File: src/rtl/rms_pkg.sv
// Package: rms_pkg
// Shared definitions for the rms sequencer slice: FSM state encoding,
// instruction opcodes, w2 source-select codes and the CR register address.
package rms_pkg;

    typedef enum logic [2:0] {
        S_IDLE,
        S_DECODE,
        S_EXEC,
        S_MEM,
        S_WB,
        S_HALT
    } state_t;

    typedef enum logic [3:0] {
        OP_ADD  = 4'd0,
        OP_SUB  = 4'd1,
        OP_AND  = 4'd2,
        OP_OR   = 4'd3,
        OP_LI   = 4'd4,
        OP_LW   = 4'd5,
        OP_SW   = 4'd6,
        OP_MOV  = 4'd7,
        OP_BEQ  = 4'd8,
        OP_BNE  = 4'd9,
        OP_SLT  = 4'd10,
        OP_CALL = 4'd11,
        OP_RET  = 4'd12,
        OP_NOP  = 4'd13,
        OP_ILL  = 4'd14,
        OP_HALT = 4'd15
    } opcode_t;

    // w2 write-source select
    localparam logic [1:0] REGSRC_IMM = 2'd0;
    localparam logic [1:0] REGSRC_ALU = 2'd1;
    localparam logic [1:0] REGSRC_MEM = 2'd2;
    localparam logic [1:0] REGSRC_A   = 2'd3;

    // Condition register, target of the w1 path when writeCR is set
    localparam logic [5:0] CR_ADDR = 6'd57;

    // Opcodes 0..3 all take the ALU result through the w2 path
    function automatic logic is_alu_op(input opcode_t o);
        return (o == OP_ADD) || (o == OP_SUB) || (o == OP_AND) || (o == OP_OR);
    endfunction

endpackage

File: src/rtl/rms_mem_timer.sv
// Module: rms_mem_timer
// Memory-handshake watchdog. Loaded with MEM_TIMEOUT when a request is
// issued, counts down once per cycle while non-zero, cleared by ack.
// Ports:
//   clk, reset  clock and asynchronous active-high reset
//   start       load the counter (request about to be issued)
//   ack         memory answered; stop counting
//   expired     high during the last allowed request cycle
module rms_mem_timer #(
    parameter int unsigned MEM_TIMEOUT = 15
) (
    input  logic clk,
    input  logic reset,
    input  logic start,
    input  logic ack,
    output logic expired
);

    localparam int unsigned CW = $clog2(MEM_TIMEOUT + 1);

    logic [CW-1:0] count;

    always_ff @(posedge clk or posedge reset) begin
        if (reset) begin
            count <= '0;
        end else if (start) begin
            count <= CW'(MEM_TIMEOUT);
        end else if (ack) begin
            count <= '0;
        end else if (count != '0) begin
            count <= count - 1'b1;
        end
    end

    // First request cycle sees MEM_TIMEOUT, so count==1 marks cycle number MEM_TIMEOUT
    always_comb begin
        expired = (count == CW'(1));
    end

endmodule

File: src/rtl/rms_sequencer.sv
// Module: rms_sequencer
// Multicycle control FSM for the register management system. Accepts one
// opcode at a time over instr_valid/instr_ready, walks it through
// DECODE/EXEC/(MEM)/(WB) and drives the regfile strobes, mux selects,
// comparator mode, call-frame strobes and the data-memory handshake.
// Optional feature macro: RMS_SEQ_DEPTH_CHECK_EN (call-depth checking).
// Ports:
//   clk, reset                 clock, asynchronous active-high reset
//   instr_valid/instr_ready    fetch handshake; op sampled on accept
//   cmp_result                 comparator result, used in EXEC of BEQ/BNE
//   mem_ack                    data memory completion
//   RegR1/RegR2/RegW1/RegW2    regfile read/write strobes
//   writeCR, Regsrc            a1=CR select, w2 source select
//   cmpeq/cmpne                comparator mode
//   restore/fc_save            call-frame restore/save strobes
//   mem_rd/mem_wr              memory request, held until ack or timeout
//   pc_write/pc_branch         PC update and branch-target select
//   halted/bus_err/illegal     sticky status
module rms_sequencer
    import rms_pkg::*;
#(
    parameter int unsigned MEM_TIMEOUT = 15,
    parameter int unsigned MAX_DEPTH   = 8
) (
    input  logic       clk,
    input  logic       reset,
    input  logic       instr_valid,
    output logic       instr_ready,
    input  logic [3:0] op,
    input  logic       cmp_result,
    input  logic       mem_ack,
    output logic       RegR1,
    output logic       RegR2,
    output logic       RegW1,
    output logic       RegW2,
    output logic       writeCR,
    output logic [1:0] Regsrc,
    output logic       cmpeq,
    output logic       cmpne,
    output logic       restore,
    output logic       fc_save,
    output logic       mem_rd,
    output logic       mem_wr,
    output logic       pc_write,
    output logic       pc_branch,
    output logic       halted,
    output logic       bus_err,
    output logic       illegal
);

    state_t  state, state_next;
    opcode_t op_q;
    logic    mem_op;
    logic    timer_start;
    logic    timer_expired;
    logic    frame_fault;

    always_comb begin
        mem_op      = (op_q == OP_LW) || (op_q == OP_SW);
        timer_start = (state == S_EXEC) && mem_op;
    end

    rms_mem_timer #(
        .MEM_TIMEOUT (MEM_TIMEOUT)
    ) u_mem_timer (
        .clk     (clk),
        .reset   (reset),
        .start   (timer_start),
        .ack     (mem_ack && (state == S_MEM)),
        .expired (timer_expired)
    );

`ifdef RMS_SEQ_DEPTH_CHECK_EN
    localparam int unsigned DW = $clog2(MAX_DEPTH + 1);

    logic [DW-1:0] depth;

    always_comb begin
        frame_fault = (state == S_EXEC) &&
                      (((op_q == OP_CALL) && (depth == DW'(MAX_DEPTH))) ||
                       ((op_q == OP_RET)  && (depth == '0)));
    end

    always_ff @(posedge clk or posedge reset) begin
        if (reset) begin
            depth <= '0;
        end else if ((state == S_EXEC) && !frame_fault) begin
            if (op_q == OP_CALL) begin
                depth <= depth + DW'(1);
            end else if (op_q == OP_RET) begin
                depth <= depth - DW'(1);
            end
        end
    end
`else
    // No depth tracking; MAX_DEPTH is kept only so both builds share one interface
    always_comb begin
        frame_fault = 1'b0 & (MAX_DEPTH == 0);
    end
`endif

    // State, op and sticky status registers
    always_ff @(posedge clk or posedge reset) begin
        if (reset) begin
            state   <= S_IDLE;
            op_q    <= OP_ADD;
            bus_err <= 1'b0;
            illegal <= 1'b0;
        end else begin
            state <= state_next;
            if ((state == S_IDLE) && instr_valid) begin
                op_q <= opcode_t'(op);
            end
            if (((state == S_DECODE) && (op_q == OP_ILL)) || frame_fault) begin
                illegal <= 1'b1;
            end
            // An ack in the expiring cycle takes priority over the timeout
            if ((state == S_MEM) && timer_expired && !mem_ack) begin
                bus_err <= 1'b1;
            end
        end
    end

    // Next-state logic
    always_comb begin
        state_next = state;
        case (state)
            S_IDLE:   if (instr_valid) state_next = S_DECODE;
            S_DECODE: begin
                if (op_q == OP_ILL)       state_next = S_IDLE;
                else if (op_q == OP_HALT) state_next = S_HALT;
                else                      state_next = S_EXEC;
            end
            S_EXEC: begin
                if (mem_op) begin
                    state_next = S_MEM;
                end else if (is_alu_op(op_q) || (op_q == OP_LI) ||
                             (op_q == OP_MOV) || (op_q == OP_SLT)) begin
                    state_next = S_WB;
                end else begin
                    state_next = S_IDLE;
                end
            end
            // SW also passes through WB so its pc_write stays a pure state decode
            S_MEM: begin
                if (mem_ack)            state_next = S_WB;
                else if (timer_expired) state_next = S_IDLE;
            end
            S_WB:     state_next = S_IDLE;
            S_HALT:   state_next = S_HALT;
            default:  state_next = S_IDLE;
        endcase
    end

    // Moore output decode (pc_branch follows cmp_result during branch EXEC)
    always_comb begin
        instr_ready = (state == S_IDLE);
        halted      = (state == S_HALT);
        RegR1       = 1'b0;
        RegR2       = 1'b0;
        RegW1       = 1'b0;
        RegW2       = 1'b0;
        writeCR     = 1'b0;
        Regsrc      = REGSRC_IMM;
        cmpeq       = 1'b0;
        cmpne       = 1'b0;
        restore     = 1'b0;
        fc_save     = 1'b0;
        mem_rd      = 1'b0;
        mem_wr      = 1'b0;
        pc_write    = 1'b0;
        pc_branch   = 1'b0;
        case (state)
            S_DECODE: begin
                RegR1 = 1'b1;
                RegR2 = 1'b1;
            end
            S_EXEC: begin
                case (op_q)
                    OP_BEQ: begin
                        cmpeq     = 1'b1;
                        pc_write  = 1'b1;
                        pc_branch = cmp_result;
                    end
                    OP_BNE: begin
                        cmpne     = 1'b1;
                        pc_write  = 1'b1;
                        pc_branch = cmp_result;
                    end
                    OP_CALL: begin
                        fc_save   = !frame_fault;
                        pc_write  = !frame_fault;
                        pc_branch = !frame_fault;
                    end
                    OP_RET: begin
                        restore  = !frame_fault;
                        pc_write = !frame_fault;
                    end
                    OP_NOP:  pc_write = 1'b1;
                    default: ;
                endcase
            end
            S_MEM: begin
                mem_rd = (op_q == OP_LW);
                mem_wr = (op_q == OP_SW);
            end
            S_WB: begin
                pc_write = 1'b1;
                case (op_q)
                    OP_LI:  begin RegW2 = 1'b1; Regsrc = REGSRC_IMM; end
                    OP_MOV: begin RegW2 = 1'b1; Regsrc = REGSRC_A;   end
                    OP_LW:  begin RegW2 = 1'b1; Regsrc = REGSRC_MEM; end
                    OP_SLT: begin RegW1 = 1'b1; writeCR = 1'b1;      end
                    default: begin
                        if (is_alu_op(op_q)) begin
                            RegW2  = 1'b1;
                            Regsrc = REGSRC_ALU;
                        end
                    end
                endcase
            end
            default: ;
        endcase
    end

endmodule
File: config.mk
export PLATFORM = ihp-sg13g2
export DESIGN_NAME = rms_sequencer
export DESIGN_NICKNAME = d
export VERILOG_FILES = /design/src/rtl/rms_pkg.sv /design/src/rtl/rms_mem_timer.sv /design/src/rtl/rms_sequencer.sv
export SDC_FILE = /design/constraint.sdc
export NUM_CORES = 1
export LEC_CHECK = 0
export BUFFER_PORTS_ARGS = -buffer_cell sg13g2_buf_2
export CORE_AREA = 24 24 87 90
export CTS_BUF_LIST = sg13g2_buf_8
export CTS_CLUSTER_DIAMETER = 30
export DETAILED_ROUTE_END_ITERATION = 12
export DIE_AREA = 0 0 111 114
export GPL_TIMING_DRIVEN = 0
export MAX_ROUTING_LAYER = Metal4
export PLACE_DENSITY = 0.62
export SLEW_MARGIN = 20
export SYNTH_ARGS = -nofsm -noshare
export SYNTH_HDL_FRONTEND = slang
export SYNTH_SLANG_ARGS = --single-unit
File: constraint.sdc
create_clock -name clk -period 1.75 [get_ports clk]
set_clock_uncertainty 0.2 [all_clocks]
set_input_delay 0.0875 -clock clk [delete_from_list [all_inputs] [get_ports clk]]
set_output_delay 0.0875 -clock clk [all_outputs]
set_load 0.01 [all_outputs]
Word-level counts from Yosys, hierarchy flattened
Index checks and enable logic that the tools add are counted.
{ "totals": {"ff_bits": 13, "inputBits": 9, "output_inout_bits": 19} }
{ "op_classes": {"n_addsub": 1, "n_eq_ne": 23, "n_mux": 34, "n_reduce_logical": 23} }
{ "ops": {"columns": ["cell", "count"], "rows": [
  ["4-bit == test, second input constant", 8],
  ["3-bit 2-to-1 mux", 7],
  ["1-bit 2-to-1 mux", 18],
  ["4-bit by 3-bit == test with 1-bit output, second input constant", 4],
  ["3-bit one-hot mux with 5 select lines", 1],
  ["4-bit 2-to-1 mux", 3],
  ["4-bit by 1-bit == test with 1-bit output, second input constant", 2],
  ["4-bit by 2-bit == test with 1-bit output, second input constant", 2],
  ["1-bit logical OR", 7],
  ["3-bit by 2-bit == test with 1-bit output, second input constant", 2],
  ["3-bit == test, second input constant", 2],
  ["1-bit logical AND", 6],
  ["1-bit one-hot mux with 2 select lines", 3],
  ["2-bit one-hot mux with 3 select lines", 1],
  ["5-bit OR reduction", 1],
  ["4-bit zero test", 1],
  ["4-bit nonzero test", 1],
  ["2-bit OR reduction", 2],
  ["4-bit by 1-bit subtractor with 4-bit output, second input constant", 1],
  ["3-bit by 1-bit == test with 1-bit output, second input constant", 1],
  ["3-bit zero test", 1],
  ["3-bit inequality test, second input constant", 1],
  ["3-bit nonzero test", 1],
  ["3-bit OR reduction", 1],
  ["other kinds (4)", 4]
]} }

Depth between registers and ports, before layout
Gate-level depths: netlist of run 1.
{ "logic_depth": {"depth_word": 10, "ltp_mapped": 5, "depth_no_buf": 4} }

Modules after synthesis
From an unflattened synthesis of run 1, not the netlist that was laid out.
{ "hier_totals": {"cells_unflattened": 104, "hier_area_um2": 1551.3} }
{ "by_module_without_submodules": {"columns": ["mod", "n_inst", "cells_per_inst", "area_per_inst_um2", "seq_area_each_um2"], "rows": [
  ["rms_sequencer", 1, 81, 1192.1, 440.9],
  ["rms_mem_timer", 1, 23, 359.3, 196.0]
]} }

Least setup slack after synthesis of run 1
Ideal clock, no wire load.
{ "synth_timing": {"kind": "register to output", "startpoint": "register op_q[1]", "endpoint": "output port writeCR", "arrival_ns": 0.770, "t_required_ns": 1.462, "slack_ns": 0.692, "path_stages_with_launch": 5, "n_path_buf": 2, "path_cell_list": "dfrbpq_1 > buf_2 > nand2_1 > nor4_1 > buf_1"} }
{ "synth_between": {"elab_chain_len": 3} }
{ "synth_lines": {"columns": ["item", "line_no", "text"], "rows": [
  ["start, declared", "rms_sequencer.sv:52", "opcode_t op_q;"],
  ["start signal, assigned", "rms_sequencer.sv:112", "op_q <= opcode_t'(op);"],
  ["4-bit == test", null, null],
  ["1-bit 2-to-1 mux (2 in series)", null, null],
  ["end, declared", "rms_sequencer.sv:36", "output logic writeCR,"]
]} }
No other way between the ends.

Worst setup path in the final report of run 1
{ "layout_timing": {"startpoint": "register op_q[1]", "endpoint": "output port writeCR"} }
{ "layout_between": {"elab_chain_len": 3} }
{ "layout_lines": {"columns": ["item", "line_no", "text"], "rows": [
  ["4-bit == test", "rms_sequencer.sv:209", "case (op_q)"],
  ["1-bit 2-to-1 mux", "rms_sequencer.sv:209", null],
  ["1-bit 2-to-1 mux", "rms_sequencer.sv:173", "case (state)"]
]} }
No other way between the ends.

==> results of run 1 <==
## synthesized netlist by cell type
library cell / instances
buf_8: 1
and2_1: 5
nand2_1: 9
inv_1: 9
buf_4: 1
or2_1: 3
a22oi_1: 2
nand2b_1: 3
a21o_1: 2
nand2_2: 2
a21oi_1: 5
nor3_2: 1
nor3_1: 5
dfrbpq_1: 13
nand4_1: 3
buf_2: 2
nand3b_1: 3
nor2b_1: 4
xor2_1: 1
mux2_1: 4
nor2_1: 2
buf_1: 2
nor4_1: 5
o21ai_1: 9
nor4_2: 1
nor2_2: 2
## where the power goes
group | total (uW) | internal (uW) | switching, uW
registers | 646 | 577 | 69.4
clock network | 199 | 128 | 70.5
logic | 590 | 281 | 309
total | 1440 | 987 | 449
## per-stage QoR
step	total power, uW	hold WS, ns	util (%)	std cells
after floorplan	1050	0.0188	-	99
after global placement	1210	0.0738	45.5	126
after detailed placement	1230	0.0777	46.7	132
after CTS	1450	0.0857	51.2	142
after global routing	1540	0.104	51.2	142
final	1440	0.0846	51.2	142
## per-layer routing
layer | vias to the layer above | global-route usage (%) | wire length (um)
Metal1 | 437 | - | -
Metal3 | 16 | 5.74 | 1390
Metal5 | - | - | 0
Metal2 | 353 | 10.7 | 1910
Metal4 | 0 | 0 | 55
## worst max path at each step
| stage | cells past startpoint | endpoint | slack, ns |
|---|---|---|---|
| after floorplan | 4 | writeCR | 0.69 |
| after global placement | 4 | state[0]$_DFFE_PP0P_ | 0.61 |
| after detailed placement | 6 | writeCR | 0.50 |
| after CTS | 6 | writeCR | 0.35 |
| after global routing | 6 | writeCR | 0.27 |
| final | 6 | writeCR | 0.37 |
## flip-flops by register name (all words and copies together), names as in the netlist
register           cells
state                  3
bus_err                1
u_mem_timer.count      4
op_q                   4
illegal                1
## worst max-delay path: stages, from the launching register on
cell      delay, ns
dfrbpq_1       0.20
buf_2          0.10
buf_1          0.17
nand2_1        0.11
nor4_1         0.18
buf_1          0.12
buf_2          0.09
## cell usage in the layout (no fill, tap or decap), types with 5 or more instances in the layout
master / synthesis / final
buf_2: 2 / 29
dfrbpq_1: 13 / 13
inv_1: 9 / 10
o21ai_1: 9 / 9
nand2_1: 9 / 9
buf_1: 2 / 8
dlygate4sd3_1: 0 / 6
and2_1: 5 / 5
nor3_1: 5 / 5
a21oi_1: 5 / 5
nor4_1: 5 / 5
## final cells by class
class	count	area [sq um]	area share (%)
Inverter	9	49.0	2.51
Sequential cell	13	637	32.7
Clock inverter	1	5.44	0.279
Buffer	6	70.8	3.63
Multi-Input combinational cell	71	729	37.4
Timing Repair Buffer	39	386	19.8
Clock buffer	3	70.8	3.63
## cell families after synthesis
| kind of cell | after synthesis |
|---|---|
| buffers and inverters | 15 |
| AO/OA/AOI/OAI | 18 |
| flip-flops | 13 |
| multiplexers | 4 |
| AND/OR/NAND/NOR | 48 |
| XOR/XNOR | 1 |
## what timing repair did
| item | CTS | global route |
|---|---|---|
| hold buffers | 6 | 0 |
| setup buffers | 0 | 0 |
| endpoints found under the setup margin | 0 | 0 |
| hold endpoints to repair | 6 | 0 |
==> flow_metrics.py, run 1 <==
metrics = {
    "run_status": {
        "status": "complete, no violations",
    },
    "critical_path": {
        "r2r_end": "state[2]$_DFFE_PP0P_",
        "critPathLaunchType": "flop",
        "r2r_setup_slack_ns": 0.54,
        "cp.arrival_ns": 1.10,
        "crit_type": "reg -> out",
        "rr_worst_depth": 6,
        "cp_max_fo": 8,
        "r2r_start": "op_q[2]$_DFFE_PP0P_",
        "cp-end-kind": "output pin",
        "cp-startpoint": "op_q[1]$_DFFE_PP0P_",
        "cp_data_required_time_ns": 1.46,
    },
    "synth": {
        "synth_compound_area_share_pct": 11.7,
        "synth_nets": 108,
        "yosysTopAreaCell": "dfrbpq_1",
        "yosys.area_share.xor_xnor_pct": 0.977,
        "synth_cells": 99,
        "ys_types": 26,
        "ys_seq_area_share_pct": 42.9,
        "yosys-mux-area-fraction_pct": 4.88,
        "postSynthAreaPerCell_sq_um": 15.0,
        "synth_comb_area_leader": "simple AND/OR/NAND/NOR gates",
        "yosys_warnings": 1,
        "synth_area_sq_um": 1490,
        "ys_seq_elements": 13,
        "synth_top_area_share_pct": 42.9,
        "synthTopCellsByArea": "dfrbpq_1 43%, o21ai_1 5.5%, mux2_1 4.9%",
        "yosys.area_share.simple_pct": 31.5,
    },
    "grt": {
        "grt_pass1_wl_mm": 5.42,
        "grt_pass1_vias": 817,
        "grt_max_degree": 9,
        "grt_overflow": 0,
        "antenna_found_initial": 0,
        "grt_use_total_pct": 5.51,
    },
    "route": {
        "first_pass_iters": 4,
        "drt-total-wl_mm": 3.35,
        "via_count": 806,
        "via_per_inst": 5.68,
        "antenna_left": 0,
        "wl_per_cell_um": 23.6,
        "initialDrtViolationCount": 78,
        "drcViolationCount": 0,
    },
    "floorplanning": {
        "io_pins": 28,
        "nWellTaps": 0,
        "die_w_um": 111,
        "die-area_sq_um": 12700,
        "die_h_um": 114,
        "core_area_sq_um": 3800,
        "initial_core_util_pct": 39.1,
        "rows": 16,
    },
    "hold_path": {
        "worstHoldStart": "bus_err$_DFFE_PP0P_",
        "holdPathEnd": "bus_err$_DFFE_PP0P_",
        "holdPathStages": 1,
        "hold_path.class": "reg -> reg",
    },
    "timing": {
        "layout_min_cycle_time_ns": 1.38,
        "setup_viol": 0,
        "fin_crit_sh_pct": 79.0,
        "relSlewSlack_pct": 90.7,
        "rsz0062_at_grt": "no",
        "hold_viol": 0,
        "finalSetupTns_ns": 0,
        "drv_slew": 0,
        "fmax_mhz": 723,
        "drv_fanout": 0,
        "layout_setup_ws_ns": 0.367,
        "tightest_slew_ns": 0.233,
    },
    "cts": {
        "clk_path_buf_depth": 2,
        "path_clk_slew_ns": 0.03,
        "cts_buffers": 3,
        "clk_latency_ns": 0.13,
        "cts.sinks": 13,
        "htreeDepth": 1,
        "post_cts_resize_count": 0,
        "cts-root-buf": "buf_8",
        "cts_tree": "built",
    },
    "power": {
        "p_leak_uw": 0.127,
        "pwr_density_cell_nw_per_um2": 737,
        "ir_drop_mv": 4.88,
    },
    "placement": {
        "place_ws_ns": 0.497,
        "dp_hpwl_mm": 2.70,
        "place_congestion": 0.613,
        "placed_cell_area_sq_um": 1770,
        "io_buffers": 27,
    },
    "cells_and_area": {
        "final_area_sq_um": 1950,
        "finalNetCount": 152,
        "num_antenna_cells": 0,
        "areaGrowthSynthToFinish_pct": 31.1,
        "drive_above_1_share_pct": 28.2,
        "fillers": 237,
    },
    "flow_run": {
        "maxCapViolations": 0,
    },
}
Power figures use the tool's default switching activity.
==> inputs of run 2 (changes only) <==
--- a/config.mk
+++ b/config.mk
@@ -13,7 +13,7 @@
 export DIE_AREA = 0 0 111 114
 export GPL_TIMING_DRIVEN = 0
 export MAX_ROUTING_LAYER = Metal4
-export PLACE_DENSITY = 0.62
+export PLACE_DENSITY = 0.64
 export SLEW_MARGIN = 20
 export SYNTH_ARGS = -nofsm -noshare
 export SYNTH_HDL_FRONTEND = slang
==> constraint.sdc (replaced) <==
create_clock -name clk -period 1.15 [get_ports clk]
set_clock_uncertainty 0.2 [all_clocks]
set_input_delay 0.0575 -clock clk [delete_from_list [all_inputs] [get_ports clk]]
set_output_delay 0.0575 -clock clk [all_outputs]
set_load 0.01 [all_outputs]
==> flow_metrics.py, run 2 (synthesized netlist as in run 1, its figures left out) <==
metrics = {
    "floorplanning": {
        "die_h_um": 114,
        "initial_core_util_pct": 39.1,
        "die-area_sq_um": 12700,
        "io_pins": 28,
        "die_w_um": 111,
        "core_area_sq_um": 3800,
        "rows": 16,
        "nWellTaps": 0,
    },
    "timing": {
        "fin_crit_sh_pct": 103,
        "drv_slew": 0,
        "hold_viol": 0,
        "tightest_slew_ns": 0.260,
        "whs_ns": 0.0850,
        "layout_min_cycle_time_ns": 1.18,
        "rsz0062_at_grt": "yes",
        "drv_fanout": 0,
        "fmax_mhz": 847,
        "setup_viol": 4,
        "layout_setup_ws_ns": -0.0311,
        "finalSetupTns_ns": -0.0673,
        "relSlewSlack_pct": 89.6,
    },
    "cells_and_area": {
        "top_regs": "op_q (4), u_mem_timer.count (4), state (3)",
        "layout_commonest_cell": "buf_2",
        "drive_above_1_share_pct": 42.1,
        "layout_common_cells": "30 x buf_2, 22 x buf_1, 10 x inv_1, 9 x buf_8, 9 x o21ai_1",
        "finalNetCount": 174,
        "stdcell_count": 164,
        "fillers": 199,
        "seqCellArea_sq_um": 648,
        "multi_input_area_sq_um": 829,
        "areaGrowthSynthToFinish_pct": 58.0,
        "num_antenna_cells": 0,
    },
    "placement": {
        "dp_hpwl_mm": 2.68,
        "place_congestion": 0.618,
        "dp.cells": 132,
        "io_buffers": 27,
    },
    "route": {
        "via_count": 877,
        "antenna_left": 0,
        "initialDrtViolationCount": 62,
        "via_per_inst": 5.35,
        "first_pass_iters": 4,
        "drt-total-wl_mm": 3.86,
        "drcViolationCount": 0,
        "wl_per_cell_um": 23.5,
    },
    "critical_path": {
        "critPathLaunchType": "flop",
        "cp-end-kind": "output pin",
        "cp_top_family": "simple AND/OR/NAND/NOR gates",
        "cp.arrival_ns": 0.92,
        "worst_path_largest_cell_delay_ns": 0.19,
        "crit_type": "reg -> out",
        "r2r_setup_slack_ns": 0.03,
        "cp_max_fo": 6,
        "slowest_stage": "dfrbpq_2",
        "cp_data_required_time_ns": 0.89,
        "path_cells": "nand2b_1, nor2_2, nand2_2, buf_1, nor4_2, buf_2",
        "critical_path_buf_inv_count": 2,
    },
    "grt": {
        "grt_overflow": 0,
        "grt_pass1_wl_mm": 5.70,
        "grt_pass1_vias": 863,
        "grt_max_degree": 9,
        "antenna_found_initial": 0,
        "grt_use_total_pct": 5.78,
    },
    "power": {
        "p_leak_uw": 0.111,
        "pwr_density_cell_nw_per_um2": 1130,
        "ir_drop_mv": 10.7,
    },
    "hold_path": {
        "hold_path.class": "reg -> reg",
    },
    "cts": {
        "cts-root-buf": "buf_8",
        "cts.sinks": 13,
        "path_clk_slew_ns": 0.03,
        "cts_tree": "built",
        "htreeDepth": 1,
        "clk_latency_ns": 0.13,
        "cts_buffers": 3,
        "clk_path_buf_depth": 2,
    },
    "flow_run": {
        "maxCapViolations": 0,
    },
    "run_status": {
        "status": "finished, violations left",
        "violations": "negative setup slack",
    },
}
-- run 2: cell count changes in the layout (fill, tap and decap cells not counted), sizes merged --
| cell | change |
|---|---|
| buf | +22 |
-- run 2: per-stage QoR --
step                cell area (sq um)  setup WS, ns  utilization (%)  total power (uW)
floorplan                        1490         0.122                -              1590
global placement                 1730      -0.00469             45.5              1830
detailed placement               1770       -0.0532             46.7              1880
CTS                              2100       0.00371             55.3              2390
global route                     2350        -0.102             61.7              2800
finish                           2350       -0.0311             61.7              2650
-- run 2: area by class of cell --
cell class	instances	area share, %
clock buffers	3	3.01
clock inverters	1	0.232
repair buffers	63	28.8
inverters	9	2.09
flip-flops and latches	13	27.6
plain buffers	4	2.94
multi-input cells	71	35.3
-- run 2: worst paths after layout --
path,from,to,cells past startpoint
max,state[2]$_DFFE_PP0P_,restore,6
min,illegal$_DFFE_PP0P_,illegal$_DFFE_PP0P_,1
max reg2reg,state[2]$_DFFE_PP0P_,state[1]$_DFFE_PP0P_,7
min reg2reg,illegal$_DFFE_PP0P_,illegal$_DFFE_PP0P_,1
max in group asynchronous,reset,state[0]$_DFFE_PP0P_,3
min in group asynchronous,reset,state[1]$_DFFE_PP0P_,3
-- run 2: power by group --
group          switching (uW)  internal (uW)
Clock                     110            195
Sequential                117            896
Combinational             613            715
-- run 2: repair_timing --
item,in CTS,in global routing
pin swaps,4,12
endpoints found under the setup margin,20,15
hold buffers,6,0
hold endpoints to repair,6,0
gates cloned,0,0
resized for setup,25,14
setup buffers,4,20
-- run 2: metal layers --
metal	track usage (%)	wire, um
Metal5	-	0
Metal3	5.94	1500
Metal2	11.3	2340
Metal4	0	18
-- run 2: worst reg2reg max path: cells and delay by family, from the launching register on --
kind	cells	stage delay, ns
AND/OR/NAND/NOR	3	0.25
buffers and inverters	3	0.24
flip-flops	1	0.19
AO/OA/AOI/OAI	1	0.12
==> inputs of run 3 (changes only) <==
--- a/config.mk
+++ b/config.mk
@@ -14,6 +14,7 @@
 export GPL_TIMING_DRIVEN = 0
 export MAX_ROUTING_LAYER = Metal4
 export PLACE_DENSITY = 0.64
+export SETUP_SLACK_MARGIN = 0.15
 export SLEW_MARGIN = 20
 export SYNTH_ARGS = -nofsm -noshare
 export SYNTH_HDL_FRONTEND = slang
==> flow_metrics.py, run 3 (synthesized netlist as in run 1, its figures left out) <==
metrics = {
    "floorplanning": {
        "die_h_um": 114,
        "initial_core_util_pct": 39.1,
        "nWellTaps": 0,
        "die_w_um": 111,
        "rows": 16,
        "die-area_sq_um": 12700,
        "io_pins": 28,
        "core_area_sq_um": 3800,
    },
    "timing": {
        "hold_viol": 0,
        "setup_viol": 5,
        "drv_fanout": 0,
        "layout_setup_ws_ns": -0.0386,
        "relSlewSlack_pct": 89.8,
        "layout_min_cycle_time_ns": 1.19,
        "drv_slew": 0,
        "fin_crit_sh_pct": 103,
        "rsz0062_at_grt": "yes",
        "finalSetupTns_ns": -0.116,
        "fmax_mhz": 841,
        "tightest_slew_ns": 0.257,
    },
    "flow_run": {
        "maxCapViolations": 0,
    },
    "cts": {
        "cts_tree": "built",
        "clk_latency_ns": 0.13,
        "cts-root-buf": "buf_8",
        "clk_path_buf_depth": 2,
        "htreeDepth": 1,
        "cts.sinks": 13,
        "cts_buffers": 3,
        "path_clk_slew_ns": 0.03,
    },
    "route": {
        "wl_metal4_um": 163,
        "antenna_left": 0,
        "via_per_inst": 5.64,
        "wl_per_cell_um": 26.0,
        "route.metal3.wl_mm": 1.54,
        "first_pass_iters": 4,
        "drt-metal2-wl_mm": 2.71,
        "via_count": 959,
        "drcViolationCount": 0,
        "initialDrtViolationCount": 86,
        "drt-total-wl_mm": 4.42,
    },
    "placement": {
        "dp_hpwl_mm": 2.70,
        "place_congestion": 0.601,
        "placed_cell_area_sq_um": 1790,
        "io_buffers": 27,
    },
    "grt": {
        "grt.metal3_usage_pct": 5.91,
        "grt_util_metal2_pct": 12.9,
        "metal4_usage_pct": 0.231,
        "antenna_found_initial": 0,
        "grt_pass1_vias": 905,
        "grt_max_degree": 9,
        "grt_overflow": 0,
        "grt_use_total_pct": 6.31,
        "grt_pass1_wl_mm": 6.14,
        "grt.busiest_layer": "Metal2",
    },
    "critical_path": {
        "cp-end-kind": "output pin",
        "cp.arrival_ns": 0.93,
        "cp_max_fo": 4,
        "crit_type": "reg -> out",
        "critPathLaunchType": "flop",
        "cp_data_required_time_ns": 0.89,
    },
    "cells_and_area": {
        "layout_common_cells": "32 x buf_2, 23 x buf_1, 11 x buf_8, 9 x o21ai_1",
        "finalNetCount": 180,
        "layout_commonest_cell": "buf_2",
        "areaGrowthSynthToFinish_pct": 66.8,
        "num_antenna_cells": 0,
        "top_regs": "op_q (4), u_mem_timer.count (4), state (3)",
        "drive_above_1_share_pct": 47.1,
        "final_area_sq_um": 2480,
    },
    "run_status": {
        "violations": "negative setup slack",
        "status": "finished, violations left",
    },
    "power": {
        "seq_power_share_pct": 34.4,
        "switching_power_uw": 938,
        "p_leak_uw": 0.106,
        "swShare_pct": 32.1,
        "pwr_density_cell_nw_per_um2": 1180,
        "p_total_uw": 2920,
        "ir_drop_mv": 12.3,
        "clkPwrFrac_pct": 10.5,
        "power.internal_uw": 1980,
        "comb_power_share_pct": 55.2,
    },
    "hold_path": {
        "hold_path.class": "reg -> reg",
    },
}
run 3: path summary, 6_finish.rpt:
check / endpoint / slack [ns] / start / depth (start not counted)
max in group asynchronous: bus_err$_DFFE_PP0P_ / 0.51 / reset / 3
min: bus_err$_DFFE_PP0P_ / 0.09 / bus_err$_DFFE_PP0P_ / 1
min reg2reg: bus_err$_DFFE_PP0P_ / 0.09 / bus_err$_DFFE_PP0P_ / 1
max: RegW2 / -0.04 / state[0]$_DFFE_PP0P_ / 5
max reg2reg: state[1]$_DFFE_PP0P_ / 0.01 / state[0]$_DFFE_PP0P_ / 7
min in group asynchronous: op_q[3]$_DFFE_PP0P_ / 0.12 / reset / 3
run 3: worst max-delay path: stages (launching register included):
cell and delay [ns]:
dfrbpq_2 0.20, inv_2 0.04, nand3b_1 0.18, or2_1 0.20, nor2b_1 0.08, buf_2 0.10
run 3: final cells by class:
| class | count | area, sq um |
|---|---|---|
| fill | 194 | 1320 |
| clock inverter | 1 | 5.44 |
| clock buffer | 3 | 70.8 |
| multi-input combinational | 71 | 835 |
| sequential | 13 | 650 |
| buffer | 6 | 109 |
| inverter | 9 | 54.4 |
| timing repair buffer | 67 | 755 |
run 3: repair_timing:
action                                  CTS  global route
setup buffers                            22             6
pin swaps                                16            12
endpoints found under the setup margin   25            29
resized for setup                        36            14
endpoints found under the hold margin     6             0
hold buffers                              6             0
run 3: stage by stage:
step                      std cells  hold WS (ns)  utilization (%)  setup WS (ns)
after floorplan                  99       -0.0112                -          0.155
after global placement          126        0.0490             45.8         0.0118
after detailed placement        132        0.0513             47.0        -0.0376
after CTS                       164        0.0851             61.0         0.0297
after global routing            170         0.104             65.2         -0.107
final                           170        0.0899             65.2        -0.0386
run 3: power groups by stage:
stage               Combinational, uW  Clock (uW)  Sequential (uW)
floorplan                         631           0              973
global placement                  851           0              986
detailed placement                898           0              989
CTS                              1370         315              986
global route                     1710         334             1020
finish                           1610         305             1000
run 3: routing by layer:
layer,share of wire (%),vias up
Metal2,61,430
Metal5,0,-
Metal1,-,493
Metal3,35,36
Metal4,3.7,0
